The PDK used here is IHP SG13G2 with a modified .lib file: the timing, capacitance and power values were changed, while the .lef, .gds and wire RC files are unchanged. All results below are for the modified .lib, and differ from what the original PDK gives.

==> config.mk <==
export PLATFORM = ihp-sg13g2
export DESIGN_NAME = async_fifo
export DESIGN_NICKNAME = d
export VERILOG_FILES = /design/src/rtl/async_fifo.sv
export SDC_FILE = /design/constraint.sdc
export NUM_CORES = 1
export LEC_CHECK = 0
export ABC_CLOCK_PERIOD_IN_PS = 1030
export BUFFER_PORTS_ARGS = -buffer_cell sg13g2_buf_1
export CAP_MARGIN = 30
export CORE_ASPECT_RATIO = 0.75
export CORE_UTILIZATION = 50
export DETAILED_ROUTE_END_ITERATION = 8
export LIB_FILES = /design/modified/sg13g2_stdcell_typ_1p20V_25C.lib
export PLACE_DENSITY = 0.69
export SLEW_MARGIN = 20
export SYNTH_ARGS = -nofsm -noshare
export SYNTH_HDL_FRONTEND = slang
export SYNTH_SLANG_ARGS = --single-unit
==> constraint.sdc <==
create_clock -name clk -period 1.03 [get_ports clk]
set_input_delay 0 -clock clk [delete_from_list [all_inputs] [get_ports clk]]
set_output_delay 0 -clock clk [all_outputs]
set_load 0.02 [all_outputs]
==> src/rtl/async_fifo.sv <==
// Gray-pointer FIFO on a single clock, structured so that the write and read sides can be split into two domains later.
// Optional build macro ASYNC_FIFO_SYNC_EN: cross-side Gray pointers pass through 2-flop synchronizers.
module async_fifo #(
  parameter int DATA_SIZE = 8,
  parameter int ADDR_SIZE = 4
) (
  input  logic                 clk,
  input  logic                 rst,
  input  logic [DATA_SIZE-1:0] w_data,
  input  logic                 w_en,
  output logic                 w_full,
  input  logic                 r_en,
  output logic [DATA_SIZE-1:0] r_data,
  output logic                 r_empty
);

  localparam int DEPTH = 1 << ADDR_SIZE;
  localparam int PW    = ADDR_SIZE + 1;
  // A full FIFO is one whose write pointer leads the read pointer by exactly DEPTH.
  // In Gray code that means the two top bits differ and all the remaining bits match.
  localparam logic [PW-1:0] GRAY_FULL_MASK = PW'(3) << (PW - 2);

  logic [DATA_SIZE-1:0] r_mem [DEPTH];

  logic [PW-1:0] r_wbin;
  logic [PW-1:0] r_wgray;
  logic [PW-1:0] r_rbin;
  logic [PW-1:0] r_rgray;
  logic          r_full;
  logic          r_empty_q;

  logic          w_wr;
  logic          w_rd;
  logic          w_both;
  logic [PW-1:0] w_wbin_next;
  logic [PW-1:0] w_wgray_next;
  logic [PW-1:0] w_rbin_next;
  logic [PW-1:0] w_rgray_next;
  logic [PW-1:0] w_wgray_seen;
  logic [PW-1:0] w_rgray_seen;
  logic          w_full_next;
  logic          w_empty_next;

  assign w_wr = w_en && !r_full;
  assign w_rd = r_en && !r_empty_q;

  assign w_wbin_next  = r_wbin + PW'(w_wr);
  assign w_wgray_next = (w_wbin_next >> 1) ^ w_wbin_next;
  assign w_rbin_next  = r_rbin + PW'(w_rd);
  assign w_rgray_next = (w_rbin_next >> 1) ^ w_rbin_next;

`ifdef ASYNC_FIFO_SYNC_EN
  logic [PW-1:0] r_wq1;
  logic [PW-1:0] r_wq2;
  logic [PW-1:0] r_rq1;
  logic [PW-1:0] r_rq2;

  always_ff @(posedge clk) begin
    if (rst) begin
      r_wq1 <= '0;
      r_wq2 <= '0;
      r_rq1 <= '0;
      r_rq2 <= '0;
    end else begin
      r_wq1 <= r_wgray;
      r_wq2 <= r_wq1;
      r_rq1 <= r_rgray;
      r_rq2 <= r_rq1;
    end
  end

  assign w_wgray_seen = r_wq2;
  assign w_rgray_seen = r_rq2;
  // Synchronized views lag anyway, so the flags stay conservative without any cross-side term.
  assign w_both       = 1'b0;
`else
  assign w_wgray_seen = r_wgray;
  assign w_rgray_seen = r_rgray;
  // A read and a write in the same cycle leave the occupancy unchanged. The flag must keep its value,
  // so it must not take the transient match against the opposite pointer's pre-edge value.
  assign w_both       = w_wr && w_rd;
`endif

  assign w_empty_next = (w_rgray_next == w_wgray_seen) && !w_both;
  assign w_full_next  = (w_wgray_next == (w_rgray_seen ^ GRAY_FULL_MASK)) && !w_both;

  always_ff @(posedge clk) begin
    if (w_wr) begin
      r_mem[r_wbin[ADDR_SIZE-1:0]] <= w_data;
    end
  end

  always_ff @(posedge clk) begin
    if (rst) begin
      r_wbin  <= '0;
      r_wgray <= '0;
      r_full  <= 1'b0;
    end else begin
      r_wbin  <= w_wbin_next;
      r_wgray <= w_wgray_next;
      r_full  <= w_full_next;
    end
  end

  always_ff @(posedge clk) begin
    if (rst) begin
      r_rbin    <= '0;
      r_rgray   <= '0;
      r_empty_q <= 1'b1;
    end else begin
      r_rbin    <= w_rbin_next;
      r_rgray   <= w_rgray_next;
      r_empty_q <= w_empty_next;
    end
  end

  assign r_data  = r_mem[r_rbin[ADDR_SIZE-1:0]];
  assign w_full  = r_full;
  assign r_empty = r_empty_q;

endmodule

==> ihp-sg13g2_excerpts/config.mk <==
# Excerpt of ihp-sg13g2/config.mk
# A value set with ?= is a default, which the design's own settings replace.
export DONT_USE_CELLS += \
sg13g2_lgcp_1 \
sg13g2_sighold \
sg13g2_slgcp_1 \
sg13g2_dfrbp_2
export CORE_MARGIN ?= 17.5
export PLACE_DENSITY ?= 0.65
export MIN_ROUTING_LAYER    ?= Metal2
export MAX_ROUTING_LAYER    ?= Metal5
==> ihp-sg13g2_excerpts/tech.lef <==
# Excerpt of ihp-sg13g2/lef/sg13g2_tech.lef
LAYER Metal1
  TYPE ROUTING ;
  DIRECTION HORIZONTAL ;
  PITCH 0.42 ;
  WIDTH 0.16 ;
END Metal1
LAYER Metal2
  TYPE ROUTING ;
  DIRECTION VERTICAL ;
  PITCH 0.48 ;
  WIDTH 0.20 ;
END Metal2
LAYER Metal3
  TYPE ROUTING ;
  DIRECTION HORIZONTAL ;
  PITCH 0.42 ;
  WIDTH 0.20 ;
END Metal3
LAYER Metal4
  TYPE ROUTING ;
  DIRECTION VERTICAL ;
  PITCH 0.48 ;
  WIDTH 0.20 ;
END Metal4
LAYER Metal5
  TYPE ROUTING ;
  DIRECTION HORIZONTAL ;
  PITCH 0.42 ;
  WIDTH 0.20 ;
END Metal5
# Excerpt of ihp-sg13g2/lef/sg13g2_stdcell.lef
SITE CoreSite
  CLASS CORE ;
  SIZE 0.48 BY 3.78 ;
END CoreSite
==> ihp-sg13g2_excerpts/setRC.tcl <==
# Excerpt of ihp-sg13g2/setRC.tcl
# kohm/um and pF/um, for estimates until the routed wires are extracted.
set_layer_rc -layer Metal2 -resistance 2.53519E-03 -capacitance 1.69121E-04
set_layer_rc -layer Metal3 -resistance 1.54329E-03 -capacitance 1.82832E-04
set_layer_rc -layer Metal4 -resistance 6.31424E-04 -capacitance 1.66454E-04
set_layer_rc -layer Metal5 -resistance 6.84051E-04 -capacitance 8.57431E-05
set_wire_rc -signal -resistance 2.07259E-03 -capacitance 1.73072E-04
set_wire_rc -clock -resistance 2.48603E-03 -capacitance 1.44812E-04
==> ihp-sg13g2_excerpts/modified/cells.lib <==
/* modified .lib (not the original values) */
/* Excerpt of the modified library that the flow read. It holds, for a selection of cell families,
   the type with the most instances after synthesis of run 1. It also covers part of the worst setup
   path after layout of run 1. Some of that path's arcs have their delay table, with only the index
   points near the path's slews and loads. Where several tables fit an arc's edges, the slowest sets
   its delay; tables that set no delay on this path are left out. The other tables are samples, cut
   to their first index points. Everything else is left out. */
/* /design/modified/sg13g2_stdcell_typ_1p20V_25C.lib (modified) */
library (sg13g2_stdcell_typ_1p20V_25C) {
  delay_model : table_lookup;
  capacitive_load_unit (1,pf);
  leakage_power_unit : "1pW";
  time_unit : "1ns";
  voltage_unit : "1V";
  input_threshold_pct_fall : 50;
  input_threshold_pct_rise : 50;
  nom_voltage : 1.2;
  output_threshold_pct_fall : 50;
  output_threshold_pct_rise : 50;
  slew_lower_threshold_pct_fall : 20;
  slew_lower_threshold_pct_rise : 20;
  slew_upper_threshold_pct_fall : 80;
  slew_upper_threshold_pct_rise : 80;
  power_lut_template (POWER_7x7ds1) {
    variable_1 : input_transition_time;
    variable_2 : total_output_net_capacitance;
  }
  lu_table_template (TIMING_DELAY_7x7ds1) {
    variable_1 : input_net_transition;
    variable_2 : total_output_net_capacitance;
  }
  power_lut_template (passive_POWER_7x1ds1) {
    variable_1 : input_transition_time;
  }
  cell (sg13g2_a21oi_1) {
    area : 9.072;
    cell_leakage_power : 125.925;
    pin (Y) {
      direction : "output";
      function : "!((A1*A2)+B1)";
      timing () {
        related_pin : "A1";
        timing_sense : negative_unate;
        timing_type : combinational;
        cell_rise (TIMING_DELAY_7x7ds1) {
          index_1 ("0.0186, 0.0966");
          index_2 ("0.001, 0.0234, 0.039");
          values ( \
            "0.0530085, 0.201934, 0.303672", \
            "0.082092, 0.238613, 0.340829" \
          );
        }
      }
    }
    pin (A1) {
      direction : "input";
      capacitance : 0.00244128;
    }
    pin (A2) {
      direction : "input";
      capacitance : 0.00247009;
    }
    pin (B1) {
      direction : "input";
      capacitance : 0.00233141;
    }
  }
  cell (sg13g2_and2_1) {
    area : 9.072;
    cell_leakage_power : 138.986;
    pin (X) {
      direction : "output";
      function : "(A*B)";
      timing () {
        related_pin : "A";
        timing_sense : positive_unate;
        timing_type : combinational;
        cell_rise (TIMING_DELAY_7x7ds1) {
          index_1 ("0.0186, 0.0966, 0.174");
          index_2 ("0.001, 0.0234, 0.039");
          values ( \
            "0.0735902, 0.149941, 0.198451", \
            "0.109321, 0.186752, 0.235178", \
            "0.132768, 0.211116, 0.259793" \
          );
        }
      }
    }
    pin (A) {
      direction : "input";
      capacitance : 0.00266969;
    }
    pin (B) {
      direction : "input";
      capacitance : 0.00266293;
    }
  }
  cell (sg13g2_buf_1) {
    area : 7.2576;
    cell_leakage_power : 135.69;
    pin (X) {
      direction : "output";
      function : "A";
    }
    pin (A) {
      direction : "input";
      capacitance : 0.00185598;
    }
  }
  cell (sg13g2_buf_2) {
    area : 9.072;
    pin (X) {
      direction : "output";
      function : "A";
      timing () {
        related_pin : "A";
        timing_sense : positive_unate;
        timing_type : combinational;
        cell_rise (TIMING_DELAY_7x7ds1) {
          index_1 ("0.0186, 0.0966");
          index_2 ("0.001, 0.0468");
          values ( \
            "0.0532649, 0.119892", \
            "0.088833, 0.156487" \
          );
        }
      }
    }
    pin (A) {
      direction : "input";
      capacitance : 0.00214779;
    }
  }
  cell (sg13g2_buf_8) {
    area : 23.5872;
    pin (X) {
      direction : "output";
      function : "A";
      timing () {
        related_pin : "A";
        timing_sense : positive_unate;
        timing_type : combinational;
        cell_rise (TIMING_DELAY_7x7ds1) {
          index_1 ("0.0186, 0.0966");
          index_2 ("0.001, 0.1872");
          values ( \
            "0.0530769, 0.122275", \
            "0.0889946, 0.15931" \
          );
        }
        cell_fall (TIMING_DELAY_7x7ds1) {
          index_1 ("0.0186, 0.0966");
          index_2 ("0.001, 0.1872, 0.312");
          values ( \
            "0.0598888, 0.122155, 0.156087", \
            "0.0951881, 0.158603, 0.192593" \
          );
        }
      }
    }
    pin (A) {
      direction : "input";
      capacitance : 0.00702394;
    }
  }
  cell (sg13g2_dfrbpq_1) {
    area : 48.9888;
    cell_leakage_power : 765.774;
    pin (Q) {
      direction : "output";
      function : "IQ";
    }
    pin (CLK) {
      direction : "input";
      capacitance : 0.00296356;
      internal_power () {
        rise_power (passive_POWER_7x1ds1) {
          index_1 ("0.0186, 0.0966");
          values ( \
            "0.00773276, 0.00746235" \
          );
        }
      }
    }
    pin (D) {
      direction : "input";
      capacitance : 0.00151899;
    }
    pin (RESET_B) {
      direction : "input";
      capacitance : 0.00544273;
    }
    ff (IQ,IQN) {
      clear : "RESET_B'";
      clocked_on : "CLK";
      next_state : "D";
    }
  }
  cell (sg13g2_dfrbpq_2) {
    area : 50.8032;
    pin (Q) {
      direction : "output";
      function : "IQ";
      timing () {
        related_pin : "CLK";
        timing_sense : non_unate;
        timing_type : rising_edge;
        cell_rise (TIMING_DELAY_7x7ds1) {
          index_1 ("0.0186, 0.0966");
          index_2 ("0.001, 0.0468");
          values ( \
            "0.103837, 0.148332", \
            "0.127117, 0.171607" \
          );
        }
      }
    }
    pin (CLK) {
      direction : "input";
      capacitance : 0.00297359;
    }
    pin (D) {
      direction : "input";
      capacitance : 0.00152291;
    }
    pin (RESET_B) {
      direction : "input";
      capacitance : 0.00548987;
    }
    ff (IQ,IQN) {
      clear : "RESET_B'";
      clocked_on : "CLK";
      next_state : "D";
    }
  }
  cell (sg13g2_inv_1) {
    area : 5.4432;
    cell_leakage_power : 131.047;
    pin (Y) {
      direction : "output";
      function : "!(A)";
      timing () {
        related_pin : "A";
        timing_sense : negative_unate;
        timing_type : combinational;
        cell_rise (TIMING_DELAY_7x7ds1) {
          index_1 ("0.0186, 0.0966, 0.174");
          index_2 ("0.001, 0.0234, 0.039");
          values ( \
            "0.0185082, 0.0764072, 0.115323", \
            "0.0358501, 0.114641, 0.155108", \
            "0.0445134, 0.144927, 0.190113" \
          );
        }
      }
    }
    pin (A) {
      direction : "input";
      capacitance : 0.00298215;
    }
  }
  cell (sg13g2_mux2_1) {
    area : 18.144;
    cell_leakage_power : 339.948;
    pin (X) {
      direction : "output";
      function : "(!S*A0)+(S*A1)";
      internal_power () {
        related_pin : "S";
        rise_power (POWER_7x7ds1) {
          index_1 ("0.0186, 0.0966, 0.174");
          index_2 ("0.001, 0.0234, 0.039");
          values ( \
            "0.0104383, 0.010876, 0.0109076", \
            "0.0103332, 0.0107487, 0.0108159", \
            "0.0102974, 0.0106314, 0.0107023" \
          );
        }
      }
    }
    pin (A0) {
      direction : "input";
      capacitance : 0.00316983;
    }
    pin (A1) {
      direction : "input";
      capacitance : 0.00328846;
    }
    pin (S) {
      direction : "input";
      capacitance : 0.00575735;
    }
  }
  cell (sg13g2_mux4_1) {
    area : 38.1024;
    pin (X) {
      direction : "output";
      function : "(A0*(!S0*!S1))+(A1*(S0*!S1))+(A2*(!S0*S1))+(A3*(S0*S1))";
      timing () {
        related_pin : "A3";
        timing_sense : positive_unate;
        timing_type : combinational;
        cell_fall (TIMING_DELAY_7x7ds1) {
          index_1 ("0.0186, 0.0966");
          index_2 ("0.001, 0.0234");
          values ( \
            "0.185378, 0.272798", \
            "0.218406, 0.305675" \
          );
        }
      }
      timing () {
        related_pin : "S0";
        timing_sense : negative_unate;
        timing_type : combinational;
        when : "(A2 * !A3 * S1)";
        cell_fall (TIMING_DELAY_7x7ds1) {
          index_1 ("0.0186, 0.0966");
          index_2 ("0.001, 0.0234");
          values ( \
            "0.210422, 0.297841", \
            "0.253182, 0.340449" \
          );
        }
      }
    }
    pin (A0) {
      direction : "input";
      capacitance : 0.00317194;
    }
    pin (A1) {
      direction : "input";
      capacitance : 0.0031461;
    }
    pin (A2) {
      direction : "input";
      capacitance : 0.0031704;
    }
    pin (A3) {
      direction : "input";
      capacitance : 0.0032408;
    }
    pin (S0) {
      direction : "input";
      capacitance : 0.00940361;
    }
    pin (S1) {
      direction : "input";
      capacitance : 0.00572058;
    }
  }
  cell (sg13g2_nand2_1) {
    area : 7.2576;
    cell_leakage_power : 111.306;
    pin (Y) {
      direction : "output";
      function : "!(A*B)";
      timing () {
        related_pin : "A";
        timing_sense : negative_unate;
        timing_type : combinational;
        cell_rise (TIMING_DELAY_7x7ds1) {
          index_1 ("0.0186, 0.0966, 0.174");
          index_2 ("0.001, 0.0234");
          values ( \
            "0.0140852, 0.0538534", \
            "0.0270975, 0.0802981", \
            "0.0335912, 0.101251" \
          );
        }
      }
    }
    pin (A) {
      direction : "input";
      capacitance : 0.0024819;
    }
    pin (B) {
      direction : "input";
      capacitance : 0.00256118;
    }
  }
  cell (sg13g2_nor2_1) {
    area : 7.2576;
    cell_leakage_power : 125.214;
    pin (Y) {
      direction : "output";
      function : "!(A+B)";
      timing () {
        related_pin : "A";
        timing_sense : negative_unate;
        timing_type : combinational;
        cell_rise (TIMING_DELAY_7x7ds1) {
          index_1 ("0.0186, 0.0966");
          index_2 ("0.001, 0.0234");
          values ( \
            "0.0419479, 0.172917", \
            "0.0656106, 0.20404" \
          );
        }
      }
    }
    pin (A) {
      direction : "input";
      capacitance : 0.00240214;
    }
    pin (B) {
      direction : "input";
      capacitance : 0.00230606;
    }
  }
  cell (sg13g2_o21ai_1) {
    area : 9.072;
    cell_leakage_power : 129.173;
    pin (Y) {
      direction : "output";
      function : "!((A1+A2)*B1)";
      timing () {
        related_pin : "A1";
        timing_sense : negative_unate;
        timing_type : combinational;
        cell_rise (TIMING_DELAY_7x7ds1) {
          index_1 ("0.0186, 0.0966");
          index_2 ("0.001, 0.0234, 0.039");
          values ( \
            "0.0668415, 0.223627, 0.330984", \
            "0.0953483, 0.256032, 0.363672" \
          );
        }
      }
    }
    pin (A1) {
      direction : "input";
      capacitance : 0.00407958;
    }
    pin (A2) {
      direction : "input";
      capacitance : 0.00404213;
    }
    pin (B1) {
      direction : "input";
      capacitance : 0.00388365;
    }
  }
  cell (sg13g2_or2_1) {
    area : 9.072;
    cell_leakage_power : 127.533;
    pin (X) {
      direction : "output";
      function : "(A+B)";
      timing () {
        related_pin : "A";
        timing_sense : positive_unate;
        timing_type : combinational;
        cell_rise (TIMING_DELAY_7x7ds1) {
          index_1 ("0.0186, 0.0966");
          index_2 ("0.001, 0.0234");
          values ( \
            "0.03382, 0.0734046", \
            "0.0561182, 0.0960168" \
          );
        }
      }
    }
    pin (A) {
      direction : "input";
      capacitance : 0.0025675;
    }
    pin (B) {
      direction : "input";
      capacitance : 0.002389;
    }
  }
  cell (sg13g2_tiehi) {
    area : 7.2576;
    cell_leakage_power : 79.5506;
    pin (L_HI) {
      direction : "output";
      function : "1";
    }
  }
  cell (sg13g2_xnor2_1) {
    area : 14.5152;
    cell_leakage_power : 200.61;
    pin (Y) {
      direction : "output";
      function : "!(A^B)";
      timing () {
        related_pin : "A";
        timing_sense : non_unate;
        timing_type : combinational;
        cell_rise (TIMING_DELAY_7x7ds1) {
          index_1 ("0.0186, 0.0966");
          index_2 ("0.001, 0.0234");
          values ( \
            "0.0369893, 0.126762", \
            "0.0557177, 0.148636" \
          );
        }
      }
      internal_power () {
        related_pin : "B";
        rise_power (POWER_7x7ds1) {
          index_1 ("0.0186, 0.0966, 0.174");
          index_2 ("0.001, 0.0234");
          values ( \
            "0.0070001, 0.00697101", \
            "0.00670337, 0.00684211", \
            "0.00670828, 0.00685437" \
          );
        }
      }
    }
    pin (A) {
      direction : "input";
      capacitance : 0.00584666;
    }
    pin (B) {
      direction : "input";
      capacitance : 0.00529184;
    }
  }
}
The following results are with the modified .lib, not the original.
# Word-level counts from Yosys, hierarchy flattened
# Memory sizes are Yosys's and may differ from the RTL's. A register that Yosys moved wholly into a read port is not among the register bits.
# Cells that the tools add are included.
# op_classes
mux,3
bitwise_logic,3
n_reduce_logical,8
add_sub_neg,2
eq_ne,2
# ops
op,count
$add 5x1->5,2
$eq 5x5->1,2
$xor 4x5->5,2
$logic_and 1x1->1,5
$mux 4,1
$logic_not 1->1,3
$mux 1,2
$not 2->2,1
# word_totals
regBits,22
mem_bits_rw,128
out_inout_bits,10
memories,1
wordCells,25
# memory_table
memory,depth,word_bits,read_ports,rd_clocked_by_memory_dff,write_ports,line,text
r_mem,16,8,1,1,1,23,logic [DATA_SIZE-1:0] r_mem [DEPTH];

# Longest topological paths before layout
# Gate-level depths: netlist of run 1.
# depth
word_depth,6
ltp_mapped,10
mapped_depth_nobuf,6

# Worst setup path after synthesis of run 1
# No wires, ideal clock.
# synth_timing
path_kind,register to output
from,"register, netlist name r_rbin[0]"
to,output r_data[0]
stages_incl_launch_ff,5
t_required_ps,1030
arrival_time_ps,931
setup_slack_ps,99
cell_sequence,dfrbpq_1 buf_8 buf_2 mux4_1 mux4_1
# synth_lines
item,line,text
to (decl),13,"output logic [DATA_SIZE-1:0] r_data,"

# Use of the excerpt's cells after synthesis of run 1
# synth_cell_usage
lib_cell,count,total_area_um2
dfrbpq_1,148,7250.3
mux2_1,130,2358.7
mux4_1,40,1524.1
nor2_1,30,217.7
buf_1,27,196.0
buf_2,21,190.5
xnor2_1,17,246.8
nand2_1,9,65.3
o21ai_1,8,72.6
a21oi_1,5,45.4
and2_1,5,45.4
inv_1,5,27.2
or2_1,4,36.3
buf_8,2,47.2
tiehi,1,7.3
other types (17),48,578.7
total,500,12909.4

# Cell delays on the worst setup path of the routed design of run 1
# Extracted parasitics: loads include the wires, and delays are computed at the effective capacitance, not at the whole load.
# layout_launch
path_kind,register to output
launch_clk_at_ns,0.3239
# layout_arcs
lib_cell,pins,edge_in_out,input_wire_delay_ns,input_slew_ns,load_pF,cell_delay_ns
dfrbpq_2,CLK to Q,rise to rise,0.0000,0.0252,0.0341,0.1377
buf_8,A to X,rise to rise,0.0004,0.0495,0.0574,0.0874
buf_2,A to X,rise to rise,0.0023,0.0396,0.0123,0.0792
mux4_1,S0 to X,rise to fall,0.0001,0.0344,0.0075,0.2444
mux4_1,A3 to X,fall to fall,0.0001,0.0544,0.0110,0.2393
buf_8,A to X,fall to fall,0.0001,0.0683,0.0229,0.0897
# layout_path_end
arrival_time_ns,1.2050
t_required_ns,1.0300
setup_slack_ns,-0.1750

The following results are with the modified .lib, not the original.
==> results of run 1 <==
-- routing by layer --
layer / vias up / wire length [µm]
Metal1: 2359 / -
Metal2: 2071 / 12200
Metal5: - / 0
Metal4: 0 / 240
Metal3: 65 / 10200
-- cell type report --
type / instances / area (µm²)
Inverter: 5 / 29.0
Multi-Input combinational cell: 290 / 5120
Sequential cell: 148 / 7260
Fill cell: 1131 / 8430
Tie cell: 148 / 1070
Timing Repair Buffer: 129 / 1620
Clock buffer: 61 / 1680
-- flip-flops by register name (all words and copies together) (netlist names) --
register,flops
r_empty,1
w_full,1
r_mem,128
r_rgray,4
r_rbin,5
r_wgray,5
r_wbin,4
-- per-stage QoR --
step	area, µm²	setup TNS [ns]	hold WS (ns)	power, mW	util, %
after floorplan	14000	0	0.128	7.29	-
after global placement	14300	0	0.194	7.56	56.7
after detailed placement	14300	0	0.189	7.59	56.7
after CTS	16600	-1.42	0.0108	14.0	65.8
after global routing	16800	-1.93	0.0208	14.5	66.6
final	16800	-1.26	0.0231	14.0	66.6
-- path summary, 6_finish.rpt --
check | start | to | cells past startpoint
worst max-delay path | r_rbin[2] | r_data[2] | 5
worst min-delay path | r_en | r_rbin[1] | 5
worst max register to register | w_full | w_full | 8
worst min register to register | r_mem[2][1] | r_mem[2][1] | 1
-- placed cells by master, fill, tap and decap left out, types with 9 or more instances in the layout --
cell type  instances
dfrbpq_1         145
nand2_1            9
buf_2             29
mux2_1           130
buf_1             64
buf_4             15
tiehi            148
nor2_1            28
buf_8             52
mux4_1            40
buf_16            22
xnor2_1           17
-- logic make-up (layout without fill, tap and decap cells) --
logic type	count (synthesis)	after routing	synth area share, %
AO/OA/AOI/OAI	19	19	1.50
XOR/XNOR	24	24	2.70
buffers and inverters	61	195	4.24
flip-flops	148	148	56.2
multiplexers	170	170	30.1
other	1	148	0.0562
AND/OR/NAND/NOR	77	77	5.26
-- repair_timing --
| action | CTS | global route |
|---|---|---|
| pin swaps | 0 | 9 |
| gates resized for setup | 57 | 26 |
| setup buffers | 3 | 11 |
| hold buffers | 8 | 0 |
| endpoints found under the hold margin | 35 | 0 |
| endpoints found under the setup margin | 8 | 37 |
-- power by group through the flow --
stage | combinational [mW] | sequential (mW) | clock, mW
4_1_cts | 1.56 | 6.20 | 6.28
3_5_place_dp | 1.36 | 6.23 | 0
2_1_floorplan | 1.14 | 6.15 | 0
6_report | 1.58 | 6.19 | 6.24
3_3_place_gp | 1.34 | 6.22 | 0
5_1_grt | 1.70 | 6.24 | 6.56
-- worst reg2reg max path, stage delays in order (launching register included) --
cell      delay [ns]
dfrbpq_2        0.12
nand3b_1        0.11
buf_1           0.10
or2_2           0.10
nor2_2          0.07
buf_8           0.09
xnor2_1         0.06
xor2_1          0.07
nor4_2          0.18
==> run_results.csv, run 1 <==
group,metric,value,unit
synthesis,synth_most_common_cell,"dfrbpq_1",
final_layout,final_cells,781,
sta,setup_viol_count_final,8,
cts,cts_sinks,148,
grt,busiest_layer,"Metal2",
synthesis,ys_types,32,
placement,routabilityCongestion,0.459,
setup_path,cpPeakStageDelay,0.24,ns
detailed_routing,drtIter0Drc,196,
synthesis,yosysTopAreaCell,"dfrbpq_1",
synthesis,syn_inst,500,
cts,cts_tree,"built",
synthesis,ys_seq_area_share,56.2,%
synthesis,synth_flop_cell,"dfrbpq_1",
detailed_routing,drtPass1Iterations,5,
cts,htree_levels,5,
setup_path,cp-start-kind,"flop",
setup_path,slowest_stage,"mux4_1",
die,start_util,51.2,%
sta,tightest_slew,0.262,ns
cts,clk_pin_slew_worst_paths,0.03,ns
detailed_routing,drtAntennaViolNets,0,
pwr,peakVddDrop,0.00915,V
status,outcome,"finished, violations left",
grt,grtUsagemetal4,0,%
cts,clockBufferDepth,3,
synthesis,synth_top_area_share,56.2,%
sta,finalCritPeriodShare,117,%
grt,use_metal2,19.4,%
detailed_routing,wirelength,22.7,mm
detailed_routing,vias,4495,
detailed_routing,vias_per_cell,5.76,
pwr,clkPwrFrac,44.5,%
grt,grt_pass1_vias,4936,
placement,dp_slack,0.0174,ns
pwr,seqPwrFrac,44.2,%
pwr,p_leak,901,nW
die,row_count,36,
synthesis,synth_area,12900,µm²
synthesis,ys_top_cells_by_count,"148 x dfrbpq_1, 130 x mux2_1, 40 x mux4_1, 30 x nor2_1, 27 x buf_1",
sta,slew_headroom,89.5,%
placement,dpl.hpwl,16.1,mm
grt,metal3_usage,13.7,%
sta,drv_fanout,1,
placement,port-buffer-count,21,
die,fp.dieW,221,µm
grt,grt_start_max_net_pins,17,
synthesis,postSynthAreaPerCell,25.8,µm²
placement,place_inst,699,
setup_path,critical_path_class,"reg2out",
pwr,switchingPower,2.73,mW
final_layout,syn2layout_area_growth,30.0,%
setup_path,path_buf_inv,3,
pwr,intPower,11.3,mW
worst_hold_path,hold_class,"in2reg",
final_layout,layout.nets,783,
setup_path,worstSetupEndpointType,"output port",
grt,grt_pass1_wl,35.2,mm
detailed_routing,avgRoutedWirePerCell,29.0,µm
cts,insertion_delay,0.32,ns
pwr,p_comb_share,11.3,%
die,fp.dieH,174,µm
final_layout,n_antenna_cell,0,
setup_path,required,1.03,ns
sta,fmax,830,MHz
grt,antenna_found_initial,0,
sta,fin_ws,-0.175,ns
status,violations,"fanout limit, setup timing",
sta,hold_viol,0,
setup_path,cp_cell_sequence,"buf_8, buf_2, mux4_1, mux4_1, buf_8",
setup_path,arrival,1.21,ns
sta,final.setup_skew,0.00419,ns
job,drv_cap,0,
pwr,power.density,835,nW/µm²
die,io_pins,22,
sta,rsz0062_at_grt,"true",
die,nWellTaps,0,
sta,finalMaxSlewViolations,0,
synthesis,ys_warn_count,1,
grt,grt-ovfl-total,0,
setup_path,crit_fanout,7,
pwr,p_sw_share,19.5,%
grt,grt_usage,8.14,%
setup_path,path_delay_family,"multiplexers",
final_layout,drive_gt1_share,16.8,%
detailed_routing,drc,0,
die,core,25200,µm²
cts,cts_root_buffer,"buf_8",
setup_path,rrSetupSlack,0.04,ns
sta,finalCriticalPeriod,1.21,ns
cts,cts_inserted_buffers,49,
synthesis,synth_area_leaders,"dfrbpq_1 56%, mux2_1 18%, mux4_1 12%, xnor2_1 1.9%, nor2_1 1.7%",
synthesis,synth-seq-cells,148,
die,die_area,38400,µm²
No activity file was read; power rests on OpenSTA's default activity.
==> run 2, diff against run 1 <==
- CTS_BUF_LIST: not set -> sg13g2_buf_8
The following results are with the modified .lib, not the original.
==> run_results.csv, run 2 (synthesis gave the netlist of run 1 again) <==
group,metric,value,unit
pwr,peakVddDrop,0.00888,V
detailed_routing,drtPass1Iterations,4,
setup_path,required,1.03,ns
sta,slew_headroom,90.0,%
final_layout,drive_gt1_share,15.2,%
pwr,p_total,12.5,mW
worst_hold_path,hold_class,"in2reg",
final_layout,n_antenna_cell,0,
sta,setup_viol_count_final,8,
detailed_routing,vias_per_cell,5.74,
cts,cts_root_buffer,"buf_8",
sta,drv_fanout,1,
cts,cts_inserted_buffers,49,
setup_path,crit_fanout,7,
cts,cts_sinks,148,
final_layout,layout.nets,778,
sta,fmax,870,MHz
detailed_routing,metal2Wirelength,12.0,mm
grt,grt_start_max_net_pins,17,
pwr,power.density,773,nW/µm²
cts,insertion_delay,0.27,ns
detailed_routing,vias,4452,
setup_path,critical_path_class,"reg2out",
detailed_routing,wirelength,22.4,mm
placement,dpl.hpwl,16.1,mm
final_layout,final_cells,776,
cts,htree_levels,5,
placement,place_inst,699,
sta,finalCriticalPeriod,1.15,ns
grt,antenna_found_initial,0,
worst_hold_path,min_from,"w_en",
sta,rsz0062_at_grt,"true",
placement,port-buffer-count,21,
die,start_util,51.2,%
grt,grt_usage,8.06,%
detailed_routing,routed-wl-metal4,236,µm
placement,routabilityCongestion,0.459,
detailed_routing,wl_metal3,10.2,mm
die,die_area,38400,µm²
pwr,p_leak,927,nW
cts,clockBufferDepth,3,
setup_path,cp-start-kind,"flop",
final_layout,largest_reg_flops,128,
die,core,25200,µm²
final_layout,layout_commonest_cell,"tiehi",
sta,fin_ws,-0.120,ns
worst_hold_path,hold-path-cell-count,5,
final_layout,seqCellArea,7260,µm²
status,outcome,"finished, violations left",
die,row_count,36,
grt,grt-ovfl-total,0,
detailed_routing,avgRoutedWirePerCell,28.9,µm
die,fp.dieW,221,µm
job,drv_cap,0,
sta,finalCritPeriodShare,112,%
sta,tightest_slew,0.251,ns
grt,grt_pass1_wl,34.9,mm
worst_hold_path,hold-path-endpoint,"r_wbin[3]",
cts,cts_tree,"built",
setup_path,r2r-end,"r_empty",
grt,grt_pass1_vias,4921,
setup_path,arrival,1.15,ns
sta,finalMaxSlewViolations,0,
detailed_routing,drc,0,
die,io_pins,22,
setup_path,regToRegStartpoint,"r_rbin[0]",
setup_path,rrSetupSlack,0.04,ns
setup_path,critPathLaunch,"r_rbin[2]",
sta,fin_hold_ws,0.0109,ns
die,fp.dieH,174,µm
cts,clk_pin_slew_worst_paths,0.03,ns
final_layout,fillers,1174,
setup_path,ff2ff_path_depth,7,
final_layout,final_cell_mix,"148 x tiehi, 145 x dfrbpq_1, 130 x mux2_1",
detailed_routing,drtIter0Drc,226,
detailed_routing,drtAntennaViolNets,0,
final_layout,syn2layout_area_growth,25.6,%
final_layout,multi_input_area,5120,µm²
sta,final.setup_skew,0.00427,ns
sta,hold_viol,0,
status,violations,"fanout limit, setup timing",
setup_path,worstSetupEndpointType,"output port",
die,nWellTaps,0,
==> run 2: metal layers <==
metal / vias to the layer above / part of all wire, % / global-route usage, %
Metal5: - / 0 / 0
Metal1: 2349 / - / -
Metal4: 0 / 1.1 / 0
Metal2: 2045 / 54 / 19.2
Metal3: 58 / 45 / 13.6
==> run 2: power by group <==
part / switching [mW] / total (mW) / internal (mW)
clock network: 1.76 / 4.77 / 3.02
logic: 0.574 / 1.57 / 0.992
registers: 0.222 / 6.19 / 5.97
total: 2.55 / 12.5 / 9.98
==> run 2: worst max path at each step <==
| stage | cells after the start | slack, ns | end |
|---|---|---|---|
| final | 5 | -0.12 | r_data[2] |
| after detailed placement | 7 | 0.02 | w_full |
| after global placement | 8 | 0.03 | r_empty |
| after floorplan | 4 | 0.1 | r_data[0] |
| after global routing | 5 | -0.19 | r_data[2] |
| after CTS | 5 | -0.14 | r_data[1] |
==> run 2: worst max-delay path, stage by stage, from the launching register on <==
cell	delay, ns
dfrbpq_2	0.14
buf_8	0.09
buf_2	0.08
mux4_1	0.25
mux4_1	0.24
buf_8	0.09
==> run 2: cell type report <==
class                           count  area share (%)
Sequential cell                   148            44.7
Multi-Input combinational cell    290            31.6
Timing Repair Buffer              124            9.36
Clock buffer                       49            7.13
Tie cell                          148            6.62
Clock inverter                     12           0.403
Inverter                            5           0.168
==> run 2: through the flow <==
step	utilization [%]	setup WS, ns	instance area [µm²]	setup TNS [ns]
final	64.3	-0.120	16200	-0.819
after global routing	64.3	-0.194	16200	-1.51
after CTS	63.9	-0.137	16100	-0.975
after detailed placement	56.7	0.0174	14300	0
after global placement	56.7	0.0343	14300	0
after floorplan	-	0.0989	14000	0
==> run 2: what timing repair did <==
item / in CTS / in global routing
endpoints found under the setup margin: 8 / 36
hold endpoints to repair: 23 / 0
resized for setup: 57 / 20
pin swaps: 0 / 6
cloned: 0 / 0
hold buffers: 6 / 0
setup buffers: 3 / 8
